File: config.mk
export PLATFORM = asap7
export DESIGN_NAME = multicycle_controller
export DESIGN_NICKNAME = d
export VERILOG_FILES = /design/src/rtl/multicycle_controller.sv
export SDC_FILE = /design/constraint.sdc
export NUM_CORES = 1
export LEC_CHECK = 0
export BUFFER_PORTS_ARGS = -buffer_cell BUFx2_ASAP7_75t_R
export CORE_MARGIN = 1
export CORE_UTILIZATION = 57
export CORNER = BC
export CTS_CLUSTER_SIZE = 10
export DETAILED_ROUTE_END_ITERATION = 6
export PLACE_DENSITY = 0.85
export SYNTH_ARGS = -nofsm -noshare
export SYNTH_HDL_FRONTEND = slang
export SYNTH_SLANG_ARGS = --single-unit
File: constraint.sdc
# times in ps, capacitances in fF
create_clock -name clk -period 370 [get_ports clk]
set_clock_uncertainty 20 [all_clocks]
set_input_delay 55.5 -clock clk [delete_from_list [all_inputs] [get_ports clk]]
set_output_delay 55.5 -clock clk [all_outputs]
set_load 1 [all_outputs]
File: src/rtl/multicycle_controller.sv
// Multicycle RISC-V control unit: sequences FETCH/DECODE/EXEC/MEM/WB with req/ack
// handshakes to both memories and parks in a sticky TRAP on illegal encodings.
module multicycle_controller #(
  parameter int instr_width  = 32,
  parameter int alu_op_width = 4
) (
  input  logic                    clk,
  input  logic                    rst,
  input  logic [instr_width-1:0]  instr_rdata,
  input  logic                    imem_ack,
  input  logic                    dmem_ack,
  input  logic                    branch_taken,
  output logic                    imem_req,
  output logic                    dmem_req,
  output logic                    dmem_we,
  output logic [alu_op_width-1:0] alu_op,
  output logic                    alu_src_imm,
  output logic                    wb_sel,
  output logic                    regfile_write_enable,
  output logic                    pc_write,
  output logic                    pc_sel,
  output logic [instr_width-1:0]  ir,
  output logic                    illegal_instr
);

  localparam logic [6:0] OP_R      = 7'b0110011;
  localparam logic [6:0] OP_I      = 7'b0010011;
  localparam logic [6:0] OP_LOAD   = 7'b0000011;
  localparam logic [6:0] OP_STORE  = 7'b0100011;
  localparam logic [6:0] OP_BRANCH = 7'b1100011;
  localparam logic [6:0] F7_ZERO   = 7'b0000000;
  localparam logic [6:0] F7_ALT    = 7'b0100000;

  localparam logic [alu_op_width-1:0] ALU_ADD  = alu_op_width'(0);
  localparam logic [alu_op_width-1:0] ALU_SUB  = alu_op_width'(1);
  localparam logic [alu_op_width-1:0] ALU_SLL  = alu_op_width'(2);
  localparam logic [alu_op_width-1:0] ALU_SLT  = alu_op_width'(3);
  localparam logic [alu_op_width-1:0] ALU_SLTU = alu_op_width'(4);
  localparam logic [alu_op_width-1:0] ALU_XOR  = alu_op_width'(5);
  localparam logic [alu_op_width-1:0] ALU_SRL  = alu_op_width'(6);
  localparam logic [alu_op_width-1:0] ALU_SRA  = alu_op_width'(7);
  localparam logic [alu_op_width-1:0] ALU_OR   = alu_op_width'(8);
  localparam logic [alu_op_width-1:0] ALU_AND  = alu_op_width'(9);

  typedef enum logic [2:0] {
    S_FETCH  = 3'd0,
    S_DECODE = 3'd1,
    S_EXEC   = 3'd2,
    S_MEM    = 3'd3,
    S_WB     = 3'd4,
    S_TRAP   = 3'd5
  } state_t;

  function automatic logic f_legal(input logic [6:0] op, input logic [2:0] f3,
                                   input logic [6:0] f7);
    logic ok;
    ok = 1'b0;
    case (op)
      OP_R: ok = (f7 == F7_ZERO) || ((f7 == F7_ALT) && ((f3 == 3'b000) || (f3 == 3'b101)));
      OP_I: begin
        case (f3)
          3'b001:  ok = (f7 == F7_ZERO);
          3'b101:  ok = (f7 == F7_ZERO) || (f7 == F7_ALT);
          default: ok = 1'b1;
        endcase
      end
      OP_LOAD, OP_STORE, OP_BRANCH: ok = 1'b1;
      default: ok = 1'b0;
    endcase
    return ok;
  endfunction

  function automatic logic [alu_op_width-1:0] f_alu_base(input logic [2:0] f3);
    logic [alu_op_width-1:0] res;
    case (f3)
      3'b000:  res = ALU_ADD;
      3'b001:  res = ALU_SLL;
      3'b010:  res = ALU_SLT;
      3'b011:  res = ALU_SLTU;
      3'b100:  res = ALU_XOR;
      3'b101:  res = ALU_SRL;
      3'b110:  res = ALU_OR;
      default: res = ALU_AND;
    endcase
    return res;
  endfunction

  // func7[5] (alt) picks sub/sra for R-type but only srai for I-type, whose upper bits are immediate.
  function automatic logic [alu_op_width-1:0] f_alu_op(input logic [6:0] op, input logic [2:0] f3,
                                                       input logic alt);
    logic [alu_op_width-1:0] res;
    res = ALU_ADD;
    case (op)
      OP_R: begin
        if (alt && (f3 == 3'b000))      res = ALU_SUB;
        else if (alt && (f3 == 3'b101)) res = ALU_SRA;
        else                            res = f_alu_base(f3);
      end
      OP_I: begin
        if (alt && (f3 == 3'b101)) res = ALU_SRA;
        else                       res = f_alu_base(f3);
      end
      OP_BRANCH: res = ALU_SUB;
      default:   res = ALU_ADD;
    endcase
    return res;
  endfunction

  state_t                  r_state;
  state_t                  w_state_next;
  logic [instr_width-1:0]  r_ir;
  logic [instr_width-1:0]  w_ir_next;

  logic                    r_imem_req;
  logic                    r_dmem_req;
  logic                    r_dmem_we;
  logic [alu_op_width-1:0] r_alu_op;
  logic                    r_alu_src_imm;
  logic                    r_wb_sel;
  logic                    r_rf_we;
  logic                    r_pc_write;
  logic                    r_branch_exec;
  logic                    r_illegal;

  logic w_cur_legal;
  logic w_cur_load;
  logic w_cur_store;
  logic w_cur_branch;
  assign w_cur_legal  = f_legal(r_ir[6:0], r_ir[14:12], r_ir[31:25]);
  assign w_cur_load   = (r_ir[6:0] == OP_LOAD);
  assign w_cur_store  = (r_ir[6:0] == OP_STORE);
  assign w_cur_branch = (r_ir[6:0] == OP_BRANCH);

  // Decode of the instruction that will be in ir next cycle, used to register the outputs.
  logic [6:0]              w_nx_op;
  logic                    w_nx_imm;
  logic                    w_nx_load;
  logic                    w_nx_store;
  logic                    w_nx_branch;
  logic                    w_nx_rd_nz;
  logic                    w_nx_active;
  logic [alu_op_width-1:0] w_nx_alu_op;
  assign w_nx_op     = w_ir_next[6:0];
  assign w_nx_load   = (w_nx_op == OP_LOAD);
  assign w_nx_store  = (w_nx_op == OP_STORE);
  assign w_nx_branch = (w_nx_op == OP_BRANCH);
  assign w_nx_imm    = (w_nx_op == OP_I) || w_nx_load || w_nx_store;
  assign w_nx_rd_nz  = (w_ir_next[11:7] != 5'd0);
  assign w_nx_alu_op = f_alu_op(w_nx_op, w_ir_next[14:12], w_ir_next[30]);
  assign w_nx_active = (w_state_next == S_DECODE) || (w_state_next == S_EXEC) ||
                       (w_state_next == S_MEM)    || (w_state_next == S_WB);

  always_comb begin
    w_state_next = r_state;
    w_ir_next    = r_ir;
    case (r_state)
      S_FETCH: begin
        if (imem_ack) begin
          w_state_next = S_DECODE;
          w_ir_next    = instr_rdata;
        end
      end
      S_DECODE: w_state_next = w_cur_legal ? S_EXEC : S_TRAP;
      S_EXEC: begin
        if (w_cur_branch)                    w_state_next = S_FETCH;
        else if (w_cur_load || w_cur_store)  w_state_next = S_MEM;
        else                                 w_state_next = S_WB;
      end
      S_MEM: begin
        if (dmem_ack) w_state_next = w_cur_load ? S_WB : S_FETCH;
      end
      S_WB:    w_state_next = S_FETCH;
      S_TRAP:  w_state_next = S_TRAP;
      default: w_state_next = S_FETCH;
    endcase
  end

  always_ff @(posedge clk or posedge rst) begin
    if (rst) begin
      r_state       <= S_FETCH;
      r_ir          <= '0;
      r_imem_req    <= 1'b1;
      r_dmem_req    <= 1'b0;
      r_dmem_we     <= 1'b0;
      r_alu_op      <= ALU_ADD;
      r_alu_src_imm <= 1'b0;
      r_wb_sel      <= 1'b0;
      r_rf_we       <= 1'b0;
      r_pc_write    <= 1'b0;
      r_branch_exec <= 1'b0;
      r_illegal     <= 1'b0;
    end else begin
      r_state       <= w_state_next;
      r_ir          <= w_ir_next;
      r_imem_req    <= (w_state_next == S_FETCH);
      r_dmem_req    <= (w_state_next == S_MEM);
      r_dmem_we     <= (w_state_next == S_MEM) && w_nx_store;
      r_alu_op      <= w_nx_active ? w_nx_alu_op : ALU_ADD;
      r_alu_src_imm <= w_nx_active && w_nx_imm;
      r_wb_sel      <= (w_state_next == S_WB) && w_nx_load;
      r_rf_we       <= (w_state_next == S_WB) && w_nx_rd_nz;
      r_pc_write    <= (w_state_next == S_WB) || ((w_state_next == S_EXEC) && w_nx_branch);
      r_branch_exec <= (w_state_next == S_EXEC) && w_nx_branch;
      r_illegal     <= (w_state_next == S_TRAP);
    end
  end

  // The comparator result and the store's completion ack must steer the PC in the same
  // cycle they arrive, otherwise the PC would move late or more than once across wait states.
  assign pc_write             = r_pc_write || ((r_state == S_MEM) && w_cur_store && dmem_ack);
  assign pc_sel               = r_branch_exec && branch_taken;
  assign imem_req             = r_imem_req;
  assign dmem_req             = r_dmem_req;
  assign dmem_we              = r_dmem_we;
  assign alu_op               = r_alu_op;
  assign alu_src_imm          = r_alu_src_imm;
  assign wb_sel               = r_wb_sel;
  assign regfile_write_enable = r_rf_we;
  assign ir                   = r_ir;
  assign illegal_instr        = r_illegal;

endmodule
======== After elaboration in Yosys (flattened, before gate mapping) ========
Cells that the tools add are included.
operators by class
  equal/unequal tests ..................... 28
  multiplexer cells ....................... 16
  reductions and logical operators ........ 30
operators with widths
  kind                                                                   number
  31-bit two-way mux                                                     2
  7-bit by 6-bit equality test with 1-bit output, second input constant  5
  4-bit one-hot mux with 7 select lines                                  1
  3-bit equality test, second input constant                             7
  3-bit by 2-bit equality test with 1-bit output, second input constant  6
  3-bit two-way mux                                                      6
  3-bit one-hot mux with 5 select lines                                  1
  7-bit by 2-bit equality test with 1-bit output, second input constant  2
  7-bit by 5-bit equality test with 1-bit output, second input constant  2
  7-bit equality test, second input constant                             2
  3-bit by 1-bit equality test with 1-bit output, second input constant  4
  3-bit zero test                                                        4
  4-bit two-way mux                                                      3
  4-bit one-hot mux with 3 select lines                                  1
  1-bit logical AND                                                      11
  1-bit logical OR                                                       11
  7-bit zero test                                                        1
  5-bit nonzero test                                                     1
  1-bit one-hot mux with 3 select lines                                  1
  3-bit OR reduction                                                     1
  1-bit one-hot mux with 2 select lines                                  1
  2-bit AND reduction                                                    1
storage, ports and cells
  register bits after elaboration ......... 48
  output and inout bits ................... 45

======== Logic depth before layout (Yosys ltp) ========
Gate-level depths: netlist (run 1).
  depth in word-level cells ............... 12
  depth in mapped cells ................... 8
  mapped depth without buffers ............ 7

======== Worst setup path before layout (run 1) ========
OpenSTA, ideal clock, no wires.
  path kind ............................... register to register
  start ................................... register r_state[0]
  end ..................................... register r_alu_op[0], in the netlist alu_op[0]
  data required time ...................... 344.8 ps
  cell stages (with the launch flop) ...... 8
  data arrival time ....................... 200.8 ps
  library setup time ...................... 5.2 ps
  path slack .............................. 144.0 ps
  clock period less this slack ............ 226.0 ps
  cell sequence ........................... DFFASRHQNx1 -> INVx2 -> OR4x2 -> AO21x1 -> BUFx6f -> OA211x2 -> OA211x2 -> OA21x2
on the way
  word-level cells in the longest chain between the ends .. 8
  elaborated cells on any way between the ends .. 33
RTL lines
  item                                                                               line         RTL
  from (decl)                                                                        109          state_t r_state;
  from (signal assigned)                                                             193          r_state <= w_state_next;
  3-bit zero test (*)                                                                156          case (r_state)
  31-bit two-way mux (*)                                                             156
  via w_ir_next[14]                                                                  112          logic [instr_width-1:0] w_ir_next;
  3-bit equality test (tied with other cells)                                        75           case (f3)
  4-bit one-hot mux with 7 select lines / 1-bit logical AND (equally long branches)  75, 96, 100
  4-bit two-way mux                                                                  96           else if (alt && (f3 == 3'b101)) res = ALU_SRA;
  4-bit two-way mux                                                                  95           if (alt && (f3 == 3'b000)) res = ALU_SUB;
  4-bit one-hot mux with 3 select lines (*)                                          93           case (op)
  4-bit two-way mux (*)                                                              198          r_alu_op <= w_nx_active ? w_nx_alu_op : ALU_ADD;
  to (signal assigned)                                                               198
  to (decl)                                                                          117          logic [alu_op_width-1:0] r_alu_op;
Mark *: on every way through the listed nets, which the timed path passes. The rest lies on a longest branch.
A chain may end at the register's enable or synchronous reset.

======== Final worst setup path (run 1) ========
  start ................................... register r_state[2]
  end ..................................... register r_alu_op[0], in the netlist alu_op[0]
on the way
  word-level cells in the longest chain between the ends .. 8
  elaborated cells on any way between the ends .. 33
RTL lines
  item                                                                               line
  3-bit zero test                                                                    156
  31-bit two-way mux                                                                 156
  3-bit equality test (tied with other cells)                                        75
  4-bit one-hot mux with 7 select lines / 1-bit logical AND (equally long branches)  75, 96, 100
  4-bit two-way mux                                                                  96
  4-bit two-way mux                                                                  95
  4-bit one-hot mux with 3 select lines                                              93
  4-bit two-way mux (*)                                                              198
Mark *: on every way between the ends. The rest lies on a longest branch, timed or not.

==> out/metrics.csv, run 1 <==
metric,value,unit
num-nets-final,428,
grt-ovfl-total,0,
wirelength,683,um
cpPeakStageDelay,74,ps
start_util,58.4,%
clk_pin_slew_worst_paths,33,ps
crit_type,reg2reg,
avgRoutedWirePerCell,1.52,um
clock_path_buffers,2,
final.setup.tns,0,ps
setup.worst_path.start_class,flip-flop,
async_reset_ff_share,100,%
crit_path_end_kind,flip-flop,
io_buffers,81,
synth_top_area_cell,DFFASRHQNx1,
dieHeight,9.98,um
synth_common_cells,"INVx1, DFFASRHQNx1, OA21x2",
hold_violations,0,
grt_pass1_vias,2588,
netlist_area,36.3,um2
firstDrtPassIters,4,
ys_warn_count,1,
cts_buffers,5,
ys_ff_latch,48,
finalWeightedCongestion,0.591,
cap_violations,0,
grt_start_max_net_pins,42,
critPathArrivalTime,296,ps
grt_pass1_wl,1.14,mm
vias,2654,
cpMaxStageDelayCell,AND4x2,
fp.coreArea,62.2,um2
p_leak,22.0,nW
ant_nets,0,
fin_ws,83.6,ps
max_slew_margin,59.1,%
setup_viol,0,
route.detailed.drc,0,
hold_class,in2reg,
row_count,29,
drt_iter0_drc,37,
crit_required,380,ps
slew_violations,0,
synthFlopType,DFFASRHQNx1,
area_growth,25.7,%
fin_util,73.4,%
p_per_area,20000,nW/um2
worst_pin_slew,131,ps
grtUsageTotal,8.89,%
rsz0062_at_grt,no,
postCtsHoldBufs,0,
fp.dieArea,99.6,um2
vdd_ir_drop_max,0.00487,V
fin_crit_sh,77.4,%
dp_slack,87.9,ps
syn_inst,267,
fmax,3490,MHz
dp_hpwl,540,um
synth_seq_area_share,50.1,%
io_pins,82,
synth_top_cell_area_share,50.1,%
synth_area_per_cell,0.136,um2
cts_tree,built,
critical_path.max_fanout,41,
crit_chain,AND4x2 -> AND4x1 -> AO21x1 -> AND3x1 -> OA211x2 -> OA21x2,
clk_latency,43,ps
drt-vias-per-instance,5.90,
ys_top_cells_by_area,"DFFASRHQNx1, OA21x2, INVx1",
clkSinkCount,48,
synth.most_common_cell,INVx1,
die_w,9.98,um
ctsResizeCount,0,
ys_types,28,
cts_root_buf,BUFx2,
status,"complete, no violations",
period_needed,286,ps
cts_setup_buffers,0,
drive_gt1_share,41.8,%
n_antenna_cell,0,
cts_max_level,2,
==> power by group <==
part	switching, W	total [W]	internal, W	leakage, nW
sequential	0.0000578	0.000340	0.000282	5.44
clock	0.0000654	0.000100	0.0000348	0.500
combinational	0.000225	0.000473	0.000248	16.1
==> cell type report <==
type                    count  area, um2
clock buffers               6      0.539
clock inverters             2      0.175
fillers                   349       16.5
inverters                  59       2.65
multi-input cells         147       14.3
flip-flops and latches     48       18.2
well taps                  58       1.69
tie cells                  48       2.10
repair buffers             82       5.99
==> worst max-delay path, delay by kind of cell, from the launching register on <==
family	cells	cell delay, ps
flip-flops	1	69
AND/OR/NAND/NOR	3	130
AO/OA/AOI/OAI	3	52
==> per-layer routing <==
| metal | routed length (um) | up-vias | GRT usage [%] | part of all wire, % |
|---|---|---|---|---|
| M1 | - | 1048 | - | - |
| M3 | 299 | 183 | 16.7 | 44 |
| M7 | 0 | - | 0 | 0 |
| M6 | 0 | 0 | 0 | 0 |
| M5 | 32 | 0 | 3.17 | 4.7 |
| M2 | 242 | 1384 | 19.0 | 35 |
| M4 | 108 | 39 | 5.01 | 16 |
==> worst paths after layout <==
kind	from	end	slack, ps	cells past startpoint
worst max-delay path	r_state[2]	alu_op[0]	84	6
worst min-delay path	instr_rdata[26]	ir[26]	4	2
worst max register to register	r_state[2]	alu_op[0]	84	6
worst min register to register	ir[7]	ir[7]	30	2
max in group asynchronous	rst	ir[3]	226	3
min in group asynchronous	rst	ir[10]	18	2
==> sequential cells by signal, indices dropped and copies added, names as in the netlist <==
name	count
regfile_write_enable	1
r_state	3
r_branch_exec	1
dmem_we	1
illegal_instr	1
alu_op	4
r_pc_write	1
dmem_req	1
alu_src_imm	1
wb_sel	1
imem_req	1
ir	32
==> kinds of logic after synthesis <==
| family | synth area share, % |
|---|---|
| AO/OA/AOI/OAI | 17.4 |
| XOR/XNOR | 0.442 |
| AND/OR/NAND/NOR | 21.5 |
| flip-flops | 50.1 |
| other | 0.120 |
| buffers and inverters | 10.4 |
==> per-stage QoR <==
| step | hold WS [ps] | total power (W) | std cells | area [um2] |
|---|---|---|---|---|
| 2_1_floorplan | 30.2 | 0.000720 | 314 | 38.4 |
| 3_3_place_gp | 30.1 | 0.000813 | 442 | 44.9 |
| 3_5_place_dp | 29.9 | 0.000818 | 442 | 44.9 |
| 4_1_cts | 3.98 | 0.000915 | 450 | 45.6 |
| 5_1_grt | 0.795 | 0.000947 | 450 | 45.6 |
| 6_report | 3.62 | 0.000913 | 450 | 45.6 |
==> cell usage in the layout, fill, tap and decap left out, types with 2 or more instances in the layout <==
master       Yosys  layout
OA21x2          26      26
AND4x1           6       6
OAI21x1          4       4
BUFx2            6      86
NAND2x1          9       9
NOR3x1           2       2
AND3x1          18      18
TIEHIx1          1      48
OR3x1            6       6
AO21x1          22      22
AOI21x1          2       2
OA211x2          4       4
AND5x1           2       2
AND2x2          18      18
NOR2x1           4       4
INVx2            5       5
OR2x2           17      17
DFFASRHQNx1     48      48
INVx1           54      54
(Power assumes the default switching activity.)
==> run 2: changes to the inputs <==
--- a/config.mk
+++ b/config.mk
@@ -7,11 +7,11 @@
 export LEC_CHECK = 0
 export BUFFER_PORTS_ARGS = -buffer_cell BUFx2_ASAP7_75t_R
 export CORE_MARGIN = 1
-export CORE_UTILIZATION = 57
+export CORE_UTILIZATION = 48
 export CORNER = BC
 export CTS_CLUSTER_SIZE = 10
 export DETAILED_ROUTE_END_ITERATION = 6
-export PLACE_DENSITY = 0.85
+export PLACE_DENSITY = 0.76
 export SYNTH_ARGS = -nofsm -noshare
 export SYNTH_HDL_FRONTEND = slang
 export SYNTH_SLANG_ARGS = --single-unit
==> constraint.sdc (replaced) <==
# times in ps, capacitances in fF
create_clock -name clk -period 250 [get_ports clk]
set_clock_uncertainty 20 [all_clocks]
set_input_delay 37.5 -clock clk [delete_from_list [all_inputs] [get_ports clk]]
set_output_delay 37.5 -clock clk [all_outputs]
set_load 1 [all_outputs]
==> out/metrics.csv, run 2 (synthesized netlist as in run 1, its figures left out) <==
metric,value,unit
hold_class,in2reg,
clkSinkCount,48,
critPathArrivalTime,187,ps
period_needed,244,ps
dp_slack,9.30,ps
setup.worst_path.start_class,flip-flop,
area_growth,37.2,%
die_w,10.7,um
grt_pass1_wl,1.26,mm
p_leak,24.8,nW
avgRoutedWirePerCell,1.52,um
vdd_ir_drop_max,0.00617,V
num-nets-final,480,
clk_pin_slew_worst_paths,30,ps
cts_tree,built,
dieHeight,10.7,um
grt_start_max_net_pins,33,
cts_buffers,5,
grt-ovfl-total,0,
clock_path_buffers,2,
fp.coreArea,72.3,um2
vias,2942,
drive_gt1_share,48.6,%
fmax,4100,MHz
crit_required,193,ps
critical_path.max_fanout,4,
io_pins,82,
largest_register_ffs,32,
mostFrequentLayoutCells,"BUFx2, INVx1, DFFASRHQNx1, TIEHIx1, OA21x2",
status,"complete, no violations",
p_per_area,28000,nW/um2
fin_cells,506,
final.setup.tns,0,ps
fp.dieArea,114,um2
cap_violations,0,
crit_path_end_kind,output port,
route.detailed.drc,0,
fin_crit_sh,97.6,%
row_count,31,
start_util,50.2,%
drt_iter0_drc,50,
grt_pass1_vias,2842,
n_antenna_cell,0,
ant_nets,0,
slew_violations,0,
hold_violations,0,
max_slew_margin,66.0,%
cts_root_buf,BUFx2,
p_total,0.00140,W
placed_cells,452,
clk_latency,41,ps
dp_hpwl,581,um
crit_type,reg2out,
drt-vias-per-instance,5.81,
finalWeightedCongestion,0.579,
worst_pin_slew,109,ps
wirelength,770,um
grtUsageTotal,8.61,%
setup_viol,0,
io_buffers,81,
final_common_cell,BUFx2,
firstDrtPassIters,4,
fin_util,68.9,%
fin_ws,5.94,ps
cts_max_level,2,
rsz0062_at_grt,no,
## run 2: per-stage QoR
| step | hold WS [ps] | area [um2] |
|---|---|---|
| finish | 1.57 | 49.8 |
| global route | 0.260 | 49.8 |
| CTS | 0.114 | 49.4 |
| detailed placement | 29.4 | 45.7 |
| global placement | 30.1 | 45.7 |
| floorplan | 22.4 | 38.4 |
## run 2: final timing paths
kind                                     start       endpoint  slack, ps  cells after the start
min in group asynchronous                  rst  illegal_instr          7                      3
worst min-delay path            instr_rdata[6]          ir[6]          2                      4
worst min register to register           ir[9]          ir[9]         30                      2
worst max register to register      r_state[0]      alu_op[1]         11                      7
worst max-delay path                     ir[6]       pc_write          6                      5
max in group asynchronous                  rst         ir[14]        139                      4
## run 2: layout make-up
cell class | count | area (um2)
fill | 384 | 22.5
sequential | 48 | 18.2
multi-input combinational | 147 | 14.3
timing repair buffer | 134 | 10.1
inverter | 59 | 2.65
tie | 48 | 2.10
tap | 62 | 1.81
clock buffer | 7 | 0.612
clock inverter | 1 | 0.0875
## run 2: routing by layer
| metal | wire (um) | part of all wire [%] | global-route usage [%] | vias up |
|---|---|---|---|---|
| M1 | - | - | - | 1152 |
| M2 | 251 | 33 | 18.2 | 1534 |
| M3 | 358 | 46 | 16.5 | 214 |
| M4 | 118 | 15 | 4.15 | 42 |
| M5 | 42 | 5.5 | 3.64 | 0 |
| M6 | 0 | 0 | 0 | 0 |
| M7 | 0 | 0 | 0 | - |
## run 2: where the power goes
group	switching [W]	internal (W)
Clock	0.0000920	0.0000531
Combinational	0.000354	0.000401
Sequential	0.0000780	0.000417
## run 2: timing repair
action | CTS | global route
endpoints found under the setup margin | 0 | 3
resized for setup | 0 | 2
hold buffers | 42 | 2
hold endpoints to repair | 41 | 2
setup buffers | 0 | 2
## run 2: worst max-delay path, cell delays in order (launching register included)
cell	delay [ps]
DFFASRHQNx1	53
AND2x2	21
AND4x1	35
NAND2x1	10
OAI21x1	9
BUFx2	16
==> run 3: changes to the inputs <==
--- a/config.mk
+++ b/config.mk
@@ -5,13 +5,14 @@
 export SDC_FILE = /design/constraint.sdc
 export NUM_CORES = 1
 export LEC_CHECK = 0
+export ABC_AREA = 1
 export BUFFER_PORTS_ARGS = -buffer_cell BUFx2_ASAP7_75t_R
 export CORE_MARGIN = 1
-export CORE_UTILIZATION = 48
+export CORE_UTILIZATION = 49
 export CORNER = BC
 export CTS_CLUSTER_SIZE = 10
 export DETAILED_ROUTE_END_ITERATION = 6
-export PLACE_DENSITY = 0.76
+export PLACE_DENSITY = 0.77
 export SYNTH_ARGS = -nofsm -noshare
 export SYNTH_HDL_FRONTEND = slang
 export SYNTH_SLANG_ARGS = --single-unit
==> out/metrics.csv, run 3 <==
metric,value,unit
status,"complete, no violations",
netlist_area,39.6,um2
fp.coreArea,79.9,um2
area_growth,39.8,%
synth_seq_area_share,45.9,%
crit_required,193,ps
synth_top_area_cell,DFFASRHQNx1,
setup.worst_path.start_class,flip-flop,
worst_pin_slew,126,ps
cts_max_level,2,
num-nets-final,536,
cap_violations,0,
ys_top_cells_by_area,"DFFASRHQNx1, OAI21x1, NOR2x1",
mostFrequentLayoutCells,"BUFx2, INVx1, DFFASRHQNx1, TIEHIx1, NOR2x1",
synth_top_cell_area_share,45.9,%
cts_buffers,5,
placed_cells,492,
slew_violations,0,
avgRoutedWirePerCell,1.47,um
clk_pin_slew_worst_paths,33,ps
cts_root_buf,BUFx2,
grt_pass1_wl,1.38,mm
clock_path_buffers,2,
crit_chain,NOR2x1 -> AND3x4 -> AND5x1 -> OR2x2 -> BUFx3,
drt_iter0_drc,50,
synth.most_common_cell,INVx1,
p_sw,0.000819,W
n_antenna_cell,0,
final_common_cell,BUFx2,
p_clk_share,8.6,%
syn_inst,298,
power.sequential.fraction,30.4,%
ant_nets,0,
clk_latency,42,ps
fin_crit_sh,98.8,%
dieHeight,11.0,um
grt-ovfl-total,0,
p_comb_share,61.0,%
ys_ff_latch,48,
final.setup.tns,0,ps
die_w,11.0,um
fin_cells,566,
fp.dieArea,121,um2
critPathArrivalTime,189,ps
synthFlopType,DFFASRHQNx1,
io_buffers,81,
async_reset_ff_share,100,%
synth_area_per_cell,0.133,um2
critical_path.max_fanout,2,
dp_hpwl,611,um
cp_top_family,simple AND/OR/NAND/NOR gates,
cts_tree,built,
crit_type,reg2out,
grt_start_max_net_pins,49,
hold_class,in2reg,
placed_area,49.5,um2
fin_util,69.3,%
fmax,4050,MHz
rsz0062_at_grt,yes,
crit_path_end_kind,output port,
final_area,55.4,um2
clkSinkCount,48,
finalWeightedCongestion,0.575,
hold_violations,0,
drive_gt1_share,39.2,%
route.detailed.drc,0,
wirelength,834,um
grt_pass1_vias,3206,
ys_warn_count,1,
cpMaxStageDelayCell,DFFASRHQNx1,
vias,3161,
sw_frac_of_total,47.1,%
firstDrtPassIters,4,
vdd_ir_drop_max,0.00672,V
io_pins,82,
cp.buffers_inverters,1,
p_per_area,31400,nW/um2
synth_common_cells,"INVx1, DFFASRHQNx1, NOR2x1",
cpPeakStageDelay,52,ps
start_util,49.6,%
period_needed,247,ps
setup_viol,0,
p_leak,25.9,nW
power.internal,0.000920,W
grtUsageTotal,8.73,%
max_slew_margin,60.5,%
row_count,33,
ys_types,26,
largest_register_ffs,32,
drt-vias-per-instance,5.58,
[run 3: cell types whose count changed after synthesis, sizes merged, moves of 6 or more]
cell,previous run,this run
OR3,6,0
AND2,18,7
AOI21,2,16
OAI21,4,32
NOR2,4,39
NAND2,9,26
INV,59,77
AND3,18,9
OA21,26,2
OR2,17,1
[run 3: cell type report]
class,count,area [um2]
clock inverter,2,0.175
sequential,48,18.2
tie,48,2.10
tap,66,1.92
inverter,77,3.57
clock buffer,6,0.539
timing repair buffer,155,11.7
fill,420,24.5
multi-input combinational,164,17.2
[run 3: path summary, 6_finish.rpt]
kind	startpoint	to	slack, ps	depth (start not counted)
worst max-delay path	ir[1]	pc_write	3	5
worst min-delay path	instr_rdata[13]	ir[13]	2	4
worst max register to register	r_state[0]	regfile_write_enable	9	9
worst min register to register	ir[11]	ir[11]	30	2
max in group asynchronous	rst	imem_req	153	4
min in group asynchronous	rst	ir[22]	7	4
[run 3: tightest hold or removal path: stages]
cell and delay [ps]:
BUFx2 10, BUFx2 14, INVx1 7, OAI21x1 11
[run 3: metrics by stage]
| stage | total power (W) | setup WS, ps | hold WS [ps] |
|---|---|---|---|
| global route | 0.00181 | -1.42 | 0.329 |
| detailed placement | 0.00152 | 15.2 | 30.1 |
| floorplan | 0.00131 | 16.3 | 19.6 |
| finish | 0.00174 | 3.01 | 1.96 |
| CTS | 0.00173 | 1.26 | 0.0374 |
| global placement | 0.00151 | 18.7 | 29.2 |
[run 3: kinds of logic (layout without fill, tap and decap cells)]
kind of cell,after synthesis,after routing,synth area share (%)
and+or+nand+nor,92,92,23.4
buffers and inverters,85,240,10.9
AOI/OAI and AO/OA,72,72,19.7
DFF,48,48,45.9
other,1,48,0.110
[run 3: routing by layer]
layer  share of wire, %  global-route usage [%]  vias to the layer above  wire length (um)
M3                   53                    19.8                      202               445
M1                    -                       -                     1257                 -
M2                   33                    17.0                     1637               273
M6                    0                       0                        0                 0
M4                  8.9                    2.58                       65                74
M5                  4.9                    2.95                        0                41
M7                    0                       0                        -                 0
[run 3: power by group through the flow]
stage | Clock [W] | Sequential [W] | Combinational [W]
floorplan | 0 | 0.000538 | 0.000776
global placement | 0 | 0.000550 | 0.000962
detailed placement | 0 | 0.000551 | 0.000972
CTS | 0.000153 | 0.000526 | 0.00106
global route | 0.000158 | 0.000536 | 0.00111
finish | 0.000150 | 0.000529 | 0.00106
[run 3: repair_timing]
| item | in CTS | in global routing |
|---|---|---|
| cloned | 0 | 0 |
| pin swaps | 3 | 2 |
| hold endpoints to repair | 33 | 3 |
| endpoints found under the setup margin | 1 | 3 |
| gates resized for setup | 4 | 2 |
| setup buffers | 10 | 0 |
| hold buffers | 55 | 1 |
